**src/rtl/cpu_types_pkg.sv**
```systemverilog
// Shared CPU datapath types: machine word, fetch FSM states and PC helpers.
package cpu_types_pkg;

  localparam int unsigned WORD_W         = 32;
  localparam int unsigned BYTES_PER_WORD = 4;

  typedef logic [WORD_W-1:0] word_t;

  typedef enum logic [0:0] {
    FETCH  = 1'b0,
    HALTED = 1'b1
  } fetch_state_t;

  // Clears the byte-offset bits so every fetch address is word aligned.
  function automatic word_t word_align(input word_t addr);
    return addr & ~WORD_W'(BYTES_PER_WORD - 1);
  endfunction

  // Sequential next address; wraps modulo 2^32.
  function automatic word_t next_word(input word_t addr);
    return addr + WORD_W'(BYTES_PER_WORD);
  endfunction

endpackage

```
**src/rtl/fetch_unit.sv**
```systemverilog
// Single-entry instruction fetch buffer with stall hold, redirect and sticky halt.
module fetch_unit
  import cpu_types_pkg::*;
#(
  parameter word_t PC_INIT = 32'h0000_0000
) (
  input  logic              CLK,
  input  logic              nRST,
  input  logic              ihit,
  input  logic [WORD_W-1:0] iload,
  output logic              iREN,
  output logic [WORD_W-1:0] iaddr,
  input  logic              stall,
  input  logic              redirect,
  input  logic [WORD_W-1:0] redirect_pc,
  input  logic              halt,
  output logic [WORD_W-1:0] imemload,
  output logic              instr_valid,
  output logic [WORD_W-1:0] pc,
  output logic [WORD_W-1:0] npc,
  output logic              halted
);

  fetch_state_t state, next_state;

  word_t fetch_pc, fetch_pc_n;
  word_t ir, ir_n;
  word_t ir_pc, ir_pc_n;
  logic  ir_valid, ir_valid_n;
  logic  fetch_en;
  logic  accept;

  // State register
  always_ff @(posedge CLK or negedge nRST) begin
    if (!nRST) state <= FETCH;
    else       state <= next_state;
  end

  // Next-state: halt leaves FETCH only with a live instruction and no redirect
  always_comb begin
    next_state = state;
    case (state)
      FETCH:   if (!redirect && halt && ir_valid) next_state = HALTED;
      HALTED:  next_state = HALTED;
      default: next_state = FETCH;
    endcase
  end

  // Buffer registers
  always_ff @(posedge CLK or negedge nRST) begin
    if (!nRST) begin
      fetch_pc <= PC_INIT;
      ir       <= '0;
      ir_pc    <= '0;
      ir_valid <= 1'b0;
    end else begin
      fetch_pc <= fetch_pc_n;
      ir       <= ir_n;
      ir_pc    <= ir_pc_n;
      ir_valid <= ir_valid_n;
    end
  end

  // Buffer update: redirect beats halt beats a returning fetch beats consumption
  always_comb begin
    fetch_pc_n = fetch_pc;
    ir_n       = ir;
    ir_pc_n    = ir_pc;
    ir_valid_n = ir_valid;
    fetch_en   = (state == FETCH) && (!ir_valid || !stall);
    accept     = fetch_en && ihit;

    if (state == HALTED) begin
      ir_valid_n = 1'b0;
    end else if (redirect) begin
      fetch_pc_n = word_align(redirect_pc);
      ir_valid_n = 1'b0;
    end else if (halt && ir_valid) begin
      ir_valid_n = 1'b0;
    end else if (accept) begin
      ir_n       = iload;
      ir_pc_n    = fetch_pc;
      ir_valid_n = 1'b1;
      fetch_pc_n = next_word(fetch_pc);
    end else if (ir_valid && !stall) begin
      ir_valid_n = 1'b0;
    end
  end

  // Outputs; the read request is also suppressed while reset is held
  always_comb begin
    iREN        = nRST && fetch_en;
    iaddr       = fetch_pc;
    imemload    = ir_valid ? ir : '0;
    instr_valid = ir_valid;
    pc          = ir_pc;
    npc         = next_word(ir_pc);
    halted      = (state == HALTED);
  end

endmodule

```
**config.mk**
```make
export PLATFORM = asap7
export DESIGN_NAME = fetch_unit
export DESIGN_NICKNAME = d
export VERILOG_FILES = /design/src/rtl/cpu_types_pkg.sv /design/src/rtl/fetch_unit.sv
export SDC_FILE = /design/constraint.sdc
export NUM_CORES = 1
export LEC_CHECK = 0
export ABC_CLOCK_PERIOD_IN_PS = 498
export BUFFER_PORTS_ARGS = -buffer_cell BUFx2_ASAP7_75t_R
export CORE_UTILIZATION = 57
export CORNER = BC
export CTS_BUF_LIST = BUFx16f_ASAP7_75t_R
export DETAILED_ROUTE_END_ITERATION = 8
export PLACE_DENSITY = 0.87
export SETUP_SLACK_MARGIN = 50.0
export SYNTH_ARGS = -nofsm -noshare
export SYNTH_HDL_FRONTEND = slang
export SYNTH_SLANG_ARGS = --single-unit
```
**constraint.sdc**
```tcl
# times in ps, capacitances in fF
create_clock -name CLK -period 498 [get_ports CLK]
set_input_delay 49.8 -clock CLK [delete_from_list [all_inputs] [get_ports CLK]]
set_output_delay 49.8 -clock CLK [all_outputs]
set_load 10 [all_outputs]
```
==> metrics.cfg, run 1 <==
[run_status]
outcome = complete, no violations

[final_layout]
multiInputGateArea_um2 = 38.23
nFillCells = 694
antenna_cells = 0
nets = 930
area_growth_pct = 26.90
final_cell_area_um2 = 102.1
fin_util_pct = 74.34
drive_gt1_share_pct = 34.34
seqCellArea_um2 = 35.63

[setup_path]
startpoint_type = flop
max_stage_delay_ps = 52
r2r_end = pc[4]
worstPathArrival_ps = 337
cpLargestDelayFamily = simple AND/OR/NAND/NOR gates
cpMaxStageDelayCell = DFFASRHQNx1
reg2reg_depth = 4
r2r_setup_slack_ps = 199
end_kind = output port
critPathBufInv = 1
critPathKind = reg2out
critPathMaxFanout = 6
cp_data_required_time_ps = 448
cp_cell_sequence = OR5x2 -> OR4x1 -> OR4x2 -> OR4x2 -> OR4x1 -> XNOR2x1 -> BUFx2
worstReg2RegStart = instr_valid

[clock_tree]
ctsLongestPathBuffers = 2
tritoncts = built
insertion_delay_ps = 39
cts_resized = 0
cts_buffers = 9
clockRootBuffer = BUFx16f
hold_buffers = 0
path_clk_slew_ps = 12
cts_htree_levels = 3
cts.sinks = 94
cts_setup_buffers = 0

[route]
drt-total-wl_mm = 1.801
wl_m4_um = 254
wl_per_cell_um = 1.894
drcViolationCount = 0
first_pass_iters = 6
viasPerCell = 6.690
vias = 6362
drt-initial-drc-count = 207
wl_m2_um = 583
wl_m3_um = 848
ant_nets = 0

[timing]
setup_viol = 0
max_slew_margin_pct = 19.30
drv_slew = 0
finalCritPeriodShare_pct = 77.67
fin_ws_ps = 111.2
hold_viol = 0
skew_ps = 3.951
clock.fmax_mhz = 2585
rsz0062_at_grt = no
period_minus_slack_ps = 386.8
setup_tns_ps = 0
worst_pin_slew_ps = 258.3

[synth]
avgSynthCellArea_um2 = 0.1341
synthAdderAreaFrac_pct = 0
ys_async_sr_fraction_pct = 100.0
synth_comb_area_leader = compound AO/OA/AOI/OAI gates
netlist_area_um2 = 80.44
netlist_top_cells_count = DFFASRHQNx1, NOR2x1, INVx1
ys_seq_area_share_pct = 44.30
synth_xor_area_share_pct = 3.426
synth_flop_cell = DFFASRHQNx1
synth_most_common_cell = DFFASRHQNx1
ys_types = 29
synth.area.top_cells = DFFASRHQNx1, NOR2x1, AO21x1
synth_area_leader_cell = DFFASRHQNx1
syn_inst = 600
netlist.area_leader.share_pct = 44.30
synth_compound_area_share_pct = 22.22
ys_ff_latch = 94
synthSimpleGateAreaFrac_pct = 21.73
ys_warn_count = 1

[pwr]
power.leakage_nw = 58.89
switching_share_pct = 27.64
pwr-share-seq_pct = 37.3
power_density_nw_per_um2 = 5200
p_sw_mw = 0.1467
power_mw = 0.5308
internal_power_mw = 0.3840
pwr-share-comb_pct = 7.6
peakVddDrop_v = 0.004120
clockPowerShare_pct = 55.1

[min_path]
hold_end = ir[6]
min-delay-start = iload[6]
hold_path.class = in2reg
min_path_cells = 2

[global_routing]
grt_max_degree = 120
grt_pass1_wl_mm = 2.860
grtUsageTotal_pct = 11.27
overflow = 0
grt_pass1_vias = 6008

[floorplanning]
dieArea_um2 = 192.6
pin_count = 201
die_y_um = 13.88
start_util_pct = 58.59
placementRows = 43
core-area_um2 = 137.3
die_x_um = 13.88

[place]
portBuffers = 192
place_area_um2 = 98.42
pre_cts_ws_ps = 152.0
gp_congestion = 0.5927
dp_hpwl_mm = 1.377

[job]
maxCapViolations = 0

-- area by class of cell --
| class | instances | share of cell area, % |
|---|---|---|
| clock inverter | 7 | 0.7570 |
| tap | 86 | 2.457 |
| sequential | 94 | 34.91 |
| inverter | 76 | 3.257 |
| clock buffer | 9 | 2.828 |
| multi-input combinational | 383 | 37.45 |
| timing repair buffer | 196 | 14.06 |
| tie | 100 | 4.285 |
-- layout by cell type (no fill, tap or decap) --
master,netlist,final
BUFx2,45,192
DFFASRHQNx1,94,94
TIEHIx1,1,94
NOR2x1,79,79
INVx1,76,76
AO21x1,71,71
OA21x2,43,43
NAND2x1,34,34
OR3x1,26,26
OR4x1,21,21
AO22x1,19,19
XNOR2x2,14,14
OAI21x1,14,14
OR2x2,10,10
AND2x2,10,10
AOI21x1,9,9
BUFx16f,0,9
AOI22x1,6,6
AND3x1,7,6
TIELOx1,1,6
AO32x1,5,5
INVx3,0,4
BUFx3,0,4
OA211x2,3,3
OR4x2,2,2
XNOR2x1,2,2
OR5x1,2,2
OAI22x1,2,2
OR5x2,1,1
XOR2x2,1,1
AND3x4,0,1
AND5x1,1,1
AND4x1,1,1
CKINVDCx5p33,0,1
INVx5,0,1
INVx2,0,1
-- power groups by stage --
stage	clock network [mW]	logic (mW)	registers (mW)
global route	0.302	0.0427	0.198
floorplan	0	0.0227	0.202
finish	0.292	0.0403	0.198
global placement	0	0.0394	0.202
CTS	0.293	0.0398	0.198
detailed placement	0	0.0398	0.202
-- per-layer routing --
layer / track usage (%) / vias up / share of wire, %
M7: 0 / - / 0
M6: 0 / 0 / 0
M2: 24.41 / 3246 / 32
M4: 4.965 / 132 / 14
M5: 4.645 / 0 / 6.3
M1: - / 2402 / -
M3: 21.78 / 582 / 47
-- through the flow --
step,hold slack [ps],std cells
final,23.38,951
after global routing,21.88,951
after CTS,23.80,951
after detailed placement,46.53,935
after global placement,45.56,935
after floorplan,32.90,698
-- kinds of logic (layout without fill, tap and decap cells) --
family	after synthesis	count (layout)
and+or+nand+nor	194	194
AOI/OAI and AO/OA	172	172
buffers and inverters	121	288
DFF	94	94
xor gates and xnor gates	17	17
other	2	100
-- flip-flops by register name (all words and copies together) (netlist names) --
name	flops
ir	32
iaddr	30
pc	30
halted	1
instr_valid	1
-- worst max-delay path by stage --
stage / from / end / slack (ps) / cells past startpoint
6_report: pc[2] / npc[30] / 111 / 7
2_1_floorplan: pc[2] / npc[30] / 136 / 6
5_1_grt: pc[2] / npc[30] / 103 / 7
3_3_place_gp: pc[2] / npc[30] / 155 / 7
3_5_place_dp: pc[2] / npc[30] / 152 / 7
4_1_cts: pc[2] / npc[30] / 111 / 7
Power figures use the tool's default switching activity.
==> run 2: changes to the inputs <==
--- a/config.mk
+++ b/config.mk
@@ -5,13 +5,13 @@
 export SDC_FILE = /design/constraint.sdc
 export NUM_CORES = 1
 export LEC_CHECK = 0
-export ABC_CLOCK_PERIOD_IN_PS = 498
+export ABC_CLOCK_PERIOD_IN_PS = 360
 export BUFFER_PORTS_ARGS = -buffer_cell BUFx2_ASAP7_75t_R
-export CORE_UTILIZATION = 57
+export CORE_UTILIZATION = 53
 export CORNER = BC
 export CTS_BUF_LIST = BUFx16f_ASAP7_75t_R
 export DETAILED_ROUTE_END_ITERATION = 8
-export PLACE_DENSITY = 0.87
+export PLACE_DENSITY = 0.82
 export SETUP_SLACK_MARGIN = 50.0
 export SYNTH_ARGS = -nofsm -noshare
 export SYNTH_HDL_FRONTEND = slang
==> constraint.sdc (replaced) <==
# times in ps, capacitances in fF
create_clock -name CLK -period 360 [get_ports CLK]
set_input_delay 36 -clock CLK [delete_from_list [all_inputs] [get_ports CLK]]
set_output_delay 36 -clock CLK [all_outputs]
set_load 10 [all_outputs]
==> metrics.cfg, run 2 (same netlist as run 1, synthesis figures left out) <==
[final_layout]
final_cell_count_no_fill = 972  ; was 951
fin_util_pct = 70.32  ; was 74.34%
final_common_cell = BUFx2  ; unchanged
mostFrequentLayoutCells = BUFx2, DFFASRHQNx1, TIEHIx1, NOR2x1, INVx1  ; unchanged
top_register = ir  ; unchanged
final_cell_area_um2 = 104.7  ; was 102.1 µm²
nets = 948  ; was 930
antenna_cells = 0  ; unchanged
drive_gt1_share_pct = 35.71  ; was 34.34%
area_growth_pct = 30.20  ; was 26.90%
largest_reg_flops = 32  ; unchanged

[route]
drt-initial-drc-count = 177  ; was 207
wl_m2_um = 652  ; was 583 µm
first_pass_iters = 4  ; was 6
drcViolationCount = 0  ; unchanged
drt-total-wl_mm = 1.943  ; was 1.801 mm
vias = 6652  ; was 6362
wl_m4_um = 206  ; was 254 µm
viasPerCell = 6.844  ; was 6.690
wl_m3_um = 970  ; was 848 µm
wl_per_cell_um = 1.999  ; was 1.894 µm
ant_nets = 0  ; unchanged

[clock_tree]
tritoncts = built  ; unchanged
clockRootBuffer = BUFx16f  ; unchanged
cts_htree_levels = 3  ; unchanged
cts_buffers = 9  ; unchanged
path_clk_slew_ps = 10  ; was 12 ps
insertion_delay_ps = 38  ; was 39 ps
ctsLongestPathBuffers = 2  ; unchanged
cts.sinks = 94  ; unchanged

[setup_path]
cp_common_cell = OR4x2
crit_start = pc[3]  ; was pc[2]
cp_data_required_time_ps = 324  ; was 448 ps
critPathKind = reg2out  ; unchanged
max_stage_delay_ps = 43  ; was 52 ps
startpoint_type = flop  ; unchanged
crit_end = npc[29]  ; was npc[30]
cpMaxStageDelayCell = OR5x2  ; was DFFASRHQNx1
critPathMaxFanout = 4  ; was 6
cp_cell_sequence = OR5x2 -> OR4x1 -> OR4x2 -> OR4x2 -> OR3x1 -> XNOR2x1 -> BUFx6f  ; was OR5x2 -> OR4x1 -> OR4x2 -> OR4x2 -> OR4x1 -> XNOR2x1 -> BUFx2
reg2reg_depth = 6  ; was 4
end_kind = output port  ; unchanged
r2r_setup_slack_ps = 93  ; was 199 ps
r2r_end = iaddr[22]  ; was pc[4]
worstReg2RegStart = iaddr[2]  ; was instr_valid
worstPathArrival_ps = 292  ; was 337 ps

[floorplanning]
start_util_pct = 54.01  ; was 58.59%
dieArea_um2 = 205.0  ; was 192.6 µm²
die_y_um = 14.32  ; was 13.88 µm
placementRows = 45  ; was 43
pin_count = 201  ; unchanged
die_x_um = 14.32  ; was 13.88 µm
core-area_um2 = 148.9  ; was 137.3 µm²

[pwr]
internal_power_mw = 0.5296  ; was 0.3840 mW
pwr-share-comb_pct = 7.8  ; was 7.6%
p_sw_mw = 0.2027  ; was 0.1467 mW
clockPowerShare_pct = 54.8  ; was 55.1%
peakVddDrop_v = 0.002898  ; was 0.004120 V
switching_share_pct = 27.67  ; was 27.64%
pwr-share-seq_pct = 37.4  ; was 37.3%
power_density_nw_per_um2 = 6993  ; was 5200 nW/µm²
power_mw = 0.7324  ; was 0.5308 mW
power.leakage_nw = 63.64  ; was 58.89 nW

[place]
portBuffers = 192  ; unchanged
place_area_um2 = 98.97  ; was 98.42 µm²
dp_hpwl_mm = 1.438  ; was 1.377 mm
gp_congestion = 0.5946  ; was 0.5927
post-place-cells = 942  ; was 935

[timing]
rsz0062_at_grt = yes  ; was no
setup_viol = 0  ; unchanged
setup_tns_ps = 0  ; unchanged
max_slew_margin_pct = 56.81  ; was 19.30%
drv_slew = 0  ; unchanged
skew_ps = 3.031  ; was 3.951 ps
finalCritPeriodShare_pct = 91.08
clock.fmax_mhz = 3050
hold_viol = 0  ; unchanged
period_minus_slack_ps = 327.9
worst_pin_slew_ps = 138.2  ; was 258.3 ps

[run_status]
outcome = complete, no violations  ; unchanged

[global_routing]
grt_pass1_vias = 6177  ; was 6008
grt_max_degree = 94  ; was 120
overflow = 0  ; unchanged
grtUsageTotal_pct = 11.24  ; was 11.27%
grt_pass1_wl_mm = 3.013  ; was 2.860 mm

[min_path]
hold_path.class = in2async  ; was in2reg

[job]
maxCapViolations = 0  ; unchanged

==> run 2: layout make-up <==
cell class                 count  area [µm²]
fill                         788       44.21
multi-input combinational    383       38.35
sequential                    94       35.63
timing repair buffer         214       17.06
tie                          100       4.374
inverter                      76       3.324
clock buffer                   9       2.887
tap                           90       2.624
clock inverter                 6      0.4811
==> run 2: routing by layer <==
metal	vias to the layer above	global-route usage [%]	share of wire [%]
M7	-	0	0
M6	0	0	0
M5	2	4.942	5.9
M4	129	3.098	11
M3	522	22.67	50
M2	3563	24.39	34
M1	2436	-	-
==> run 2: worst max-delay path, delay by kind of cell (launching register included) <==
family,cells,cell delay [ps]
and+or+nand+nor,5,172
DFF,1,42
xor gates and xnor gates,1,20
buffers and inverters,1,18
==> run 2: metrics by stage <==
stage	setup WS, ps	hold slack (ps)
2_1_floorplan	14.54	19.10
3_3_place_gp	30.05	40.24
3_5_place_dp	26.47	39.67
4_1_cts	31.74	3.650
5_1_grt	24.24	2.715
6_report	32.13	3.832
==> run 2: power groups by stage <==
stage	combinational (mW)	sequential (mW)	clock [mW]
final	0.0569	0.274	0.401
after CTS	0.0563	0.274	0.403
after global routing	0.0599	0.274	0.415
after global placement	0.0555	0.280	0
after floorplan	0.0314	0.280	0
after detailed placement	0.0560	0.280	0
==> run 2: worst min path at each step <==
| stage | endpoint | slack, ps | depth (start not counted) | start |
|---|---|---|---|---|
| final | ir[27] | 4 | 2 | nRST |
| after CTS | ir[27] | 4 | 2 | nRST |
| after global routing | ir[27] | 3 | 2 | nRST |
| after detailed placement | ir[27] | 40 | 1 | nRST |
| after floorplan | halted | 19 | 0 | nRST |
| after global placement | ir[27] | 40 | 1 | nRST |
==> run 2: timing repair <==
action                     CTS  global route
hold buffers                 1             0
setup buffers               10             4
hold endpoints to repair     1             0
gates resized for setup     27            14
setup endpoints to repair   12            13
pin swaps                   10             9
==> run 3: changes to the inputs <==
--- a/config.mk
+++ b/config.mk
@@ -5,13 +5,15 @@
 export SDC_FILE = /design/constraint.sdc
 export NUM_CORES = 1
 export LEC_CHECK = 0
+export ABC_AREA = 1
 export ABC_CLOCK_PERIOD_IN_PS = 360
 export BUFFER_PORTS_ARGS = -buffer_cell BUFx2_ASAP7_75t_R
-export CORE_UTILIZATION = 53
+export CORE_UTILIZATION = 54
 export CORNER = BC
 export CTS_BUF_LIST = BUFx16f_ASAP7_75t_R
 export DETAILED_ROUTE_END_ITERATION = 8
-export PLACE_DENSITY = 0.82
+export MAX_ROUTING_LAYER = M5
+export PLACE_DENSITY = 0.81
 export SETUP_SLACK_MARGIN = 50.0
 export SYNTH_ARGS = -nofsm -noshare
 export SYNTH_HDL_FRONTEND = slang
==> metrics.cfg, run 3 <==
[final_layout]
area_growth_pct = 23.13  ; was 30.20%
nets = 1056  ; was 948
top_register = ir  ; unchanged
antenna_cells = 0  ; unchanged
mostFrequentLayoutCells = BUFx2, NOR2x1, DFFASRHQNx1, TIEHIx1  ; was BUFx2, DFFASRHQNx1, TIEHIx1, NOR2x1, INVx1
drive_gt1_share_pct = 34.61  ; was 35.71%
largest_reg_flops = 32  ; unchanged
final_cell_area_um2 = 116.0  ; was 104.7 µm²
final_common_cell = BUFx2  ; unchanged

[synth]
ys_async_sr_fraction_pct = 100.0  ; unchanged
netlist.area_leader.share_pct = 37.84  ; was 44.30%
ys_warn_count = 1  ; unchanged
netlist_top_cells_count = NOR2x1, DFFASRHQNx1, INVx1, NAND2x1, OAI21x1  ; was DFFASRHQNx1, NOR2x1, INVx1
netlist_area_um2 = 94.17  ; was 80.44 µm²
synth_flop_cell = DFFASRHQNx1  ; unchanged
ys_seq_area_share_pct = 37.84  ; was 44.30%
avgSynthCellArea_um2 = 0.1319  ; was 0.1341 µm²
synth_area_leader_cell = DFFASRHQNx1  ; unchanged
ys_types = 33  ; was 29
ys_ff_latch = 94  ; unchanged
synth.area.top_cells = DFFASRHQNx1, NOR2x1, OAI21x1  ; was DFFASRHQNx1, NOR2x1, AO21x1
synth_most_common_cell = NOR2x1  ; was DFFASRHQNx1
syn_inst = 714  ; was 600

[route]
first_pass_iters = 4  ; unchanged
ant_nets = 0  ; unchanged
drcViolationCount = 0  ; unchanged
vias = 6944  ; was 6652
wl_per_cell_um = 1.909  ; was 1.999 µm
viasPerCell = 6.388  ; was 6.844
drt-total-wl_mm = 2.075  ; was 1.943 mm
drt-initial-drc-count = 105  ; was 177

[pwr]
power.leakage_nw = 68.24  ; was 63.64 nW
clockPowerShare_pct = 42.9  ; was 54.8%
p_sw_mw = 0.3429  ; was 0.2027 mW
switching_share_pct = 34.91  ; was 27.67%
pwr-share-comb_pct = 23.6  ; was 7.8%
pwr-share-seq_pct = 33.5  ; was 37.4%
power_mw = 0.9824  ; was 0.7324 mW
power_density_nw_per_um2 = 8472  ; was 6993 nW/µm²
peakVddDrop_v = 0.003574  ; was 0.002898 V
internal_power_mw = 0.6394  ; was 0.5296 mW

[min_path]
min_path_cells = 2
min-delay-start = redirect
hold_path.class = in2reg  ; was in2async
hold_end = halted

[clock_tree]
insertion_delay_ps = 39  ; was 38 ps
cts_buffers = 9  ; unchanged
cts_resized = 0  ; was 27
ctsLongestPathBuffers = 2  ; unchanged
hold_buffers = 0  ; was 1
cts_htree_levels = 3  ; unchanged
cts_setup_buffers = 0  ; was 10
cts.sinks = 94  ; unchanged
tritoncts = built  ; unchanged
path_clk_slew_ps = 10  ; about the same
clockRootBuffer = BUFx16f  ; unchanged

[place]
gp_congestion = 0.6152  ; was 0.5946
dp_hpwl_mm = 1.652  ; was 1.438 mm
portBuffers = 192  ; unchanged
place_area_um2 = 112.0  ; was 98.97 µm²

[global_routing]
grtUsageTotal_pct = 14.30  ; was 11.24%
grt_max_degree = 62  ; was 94
grt_pass1_vias = 6541  ; was 6177
overflow = 0  ; unchanged
grt_pass1_wl_mm = 3.261  ; was 3.013 mm

[setup_path]
critPathMaxFanout = 6  ; was 4
cp_data_required_time_ps = 324  ; about the same
worstReg2RegStart = instr_valid  ; was iaddr[2]
r2r_setup_slack_ps = 115  ; was 93 ps
r2r_end = iaddr[28]  ; was iaddr[22]
reg2reg_depth = 7  ; was 6
critPathKind = reg2out  ; unchanged
end_kind = output port  ; unchanged
worstPathArrival_ps = 256  ; was 292 ps
startpoint_type = flop  ; unchanged

[timing]
setup_viol = 0  ; unchanged
max_slew_margin_pct = 51.88  ; was 56.81%
worst_pin_slew_ps = 154.0  ; was 138.2 ps
period_minus_slack_ps = 292.0  ; was 327.9 ps
setup_tns_ps = 0  ; unchanged
rsz0062_at_grt = no  ; was yes
finalCritPeriodShare_pct = 81.10  ; was 91.08%
hold_viol = 0  ; unchanged
clock.fmax_mhz = 3425  ; was 3050 MHz
holdWs_ps = 10.83  ; was 3.832 ps
skew_ps = 3.792  ; was 3.031 ps
drv_slew = 0  ; unchanged

[floorplanning]
core-area_um2 = 170.8  ; was 148.9 µm²
pin_count = 201  ; unchanged
placementRows = 48  ; was 45
dieArea_um2 = 231.2  ; was 205.0 µm²
start_util_pct = 55.15  ; was 54.01%
die_y_um = 15.21  ; was 14.32 µm
die_x_um = 15.21  ; was 14.32 µm

[job]
maxCapViolations = 0  ; unchanged

[run_status]
outcome = complete, no violations  ; unchanged

run 3: cell types whose count changed in the layout (fill, tap and decap cells not counted), moves of 15 or more:
cell / change
BUFx6f: -15
NAND2x1: +38
AO21x1: -61
OR3x1: -26
OAI21x1: +47
AO22x1: -19
AO21x2: +60
AOI21x1: +20
OA21x2: -37
XOR2x2: +22
NOR2x1: +94
run 3: cells by family after synthesis:
family          share of synthesized area, %
compound gates                         19.94
xor+xnor                               3.917
simple gates                           30.00
other cells                          0.09289
flops                                  37.84
buf+inv                                8.206
run 3: power groups by stage:
stage / registers, mW / clock network (mW) / logic (mW)
3_5_place_dp: 0.336 / 0 / 0.231
2_1_floorplan: 0.334 / 0 / 0.178
6_report: 0.329 / 0.421 / 0.232
5_1_grt: 0.330 / 0.436 / 0.239
4_1_cts: 0.330 / 0.424 / 0.232
3_3_place_gp: 0.336 / 0 / 0.230
run 3: worst max-delay path, stage by stage (launching register included):
cell and delay [ps]:
DFFASRHQNx1 58, NOR2x1 20, AND4x1 38, NAND2x1 19, NOR2x1 25, XOR2x2 30, BUFx2 25
run 3: how the worst max path moves through the flow:
stage / from / end / depth (start not counted)
3_3_place_gp: pc[2] / npc[19] / 6
6_report: pc[2] / npc[19] / 6
2_1_floorplan: pc[2] / npc[22] / 6
5_1_grt: pc[2] / npc[19] / 6
4_1_cts: pc[2] / npc[19] / 6
3_5_place_dp: pc[2] / npc[19] / 6
run 3: layout make-up:
| type | instances | area (µm²) |
|---|---|---|
| clock buffers | 9 | 2.887 |
| clock inverters | 7 | 1.094 |
| fillers | 960 | 54.81 |
| inverters | 75 | 3.397 |
| multi-input cells | 504 | 50.84 |
| flip-flops and latches | 94 | 35.63 |
| well taps | 96 | 2.799 |
| tie cells | 100 | 4.374 |
| repair buffers | 202 | 14.93 |
run 3: per-layer routing:
metal / up-vias / GRT usage, % / wire [µm]
M5: 0 / 3.718 / 107
M1: 2698 / - / -
M3: 436 / 20.97 / 948
M4: 113 / 3.006 / 261
M7: - / - / 0
M6: 0 / - / 0
M2: 3697 / 26.33 / 757
run 3: metrics by stage:
stage | worst slack (ps) | utilization, % | instances
2_1_floorplan | 96.97 | - | 812
3_3_place_gp | 108.4 | 65.57 | 1071
3_5_place_dp | 107.6 | 65.57 | 1071
4_1_cts | 64.81 | 67.90 | 1087
5_1_grt | 58.75 | 67.90 | 1087
6_report | 68.03 | 67.90 | 1087
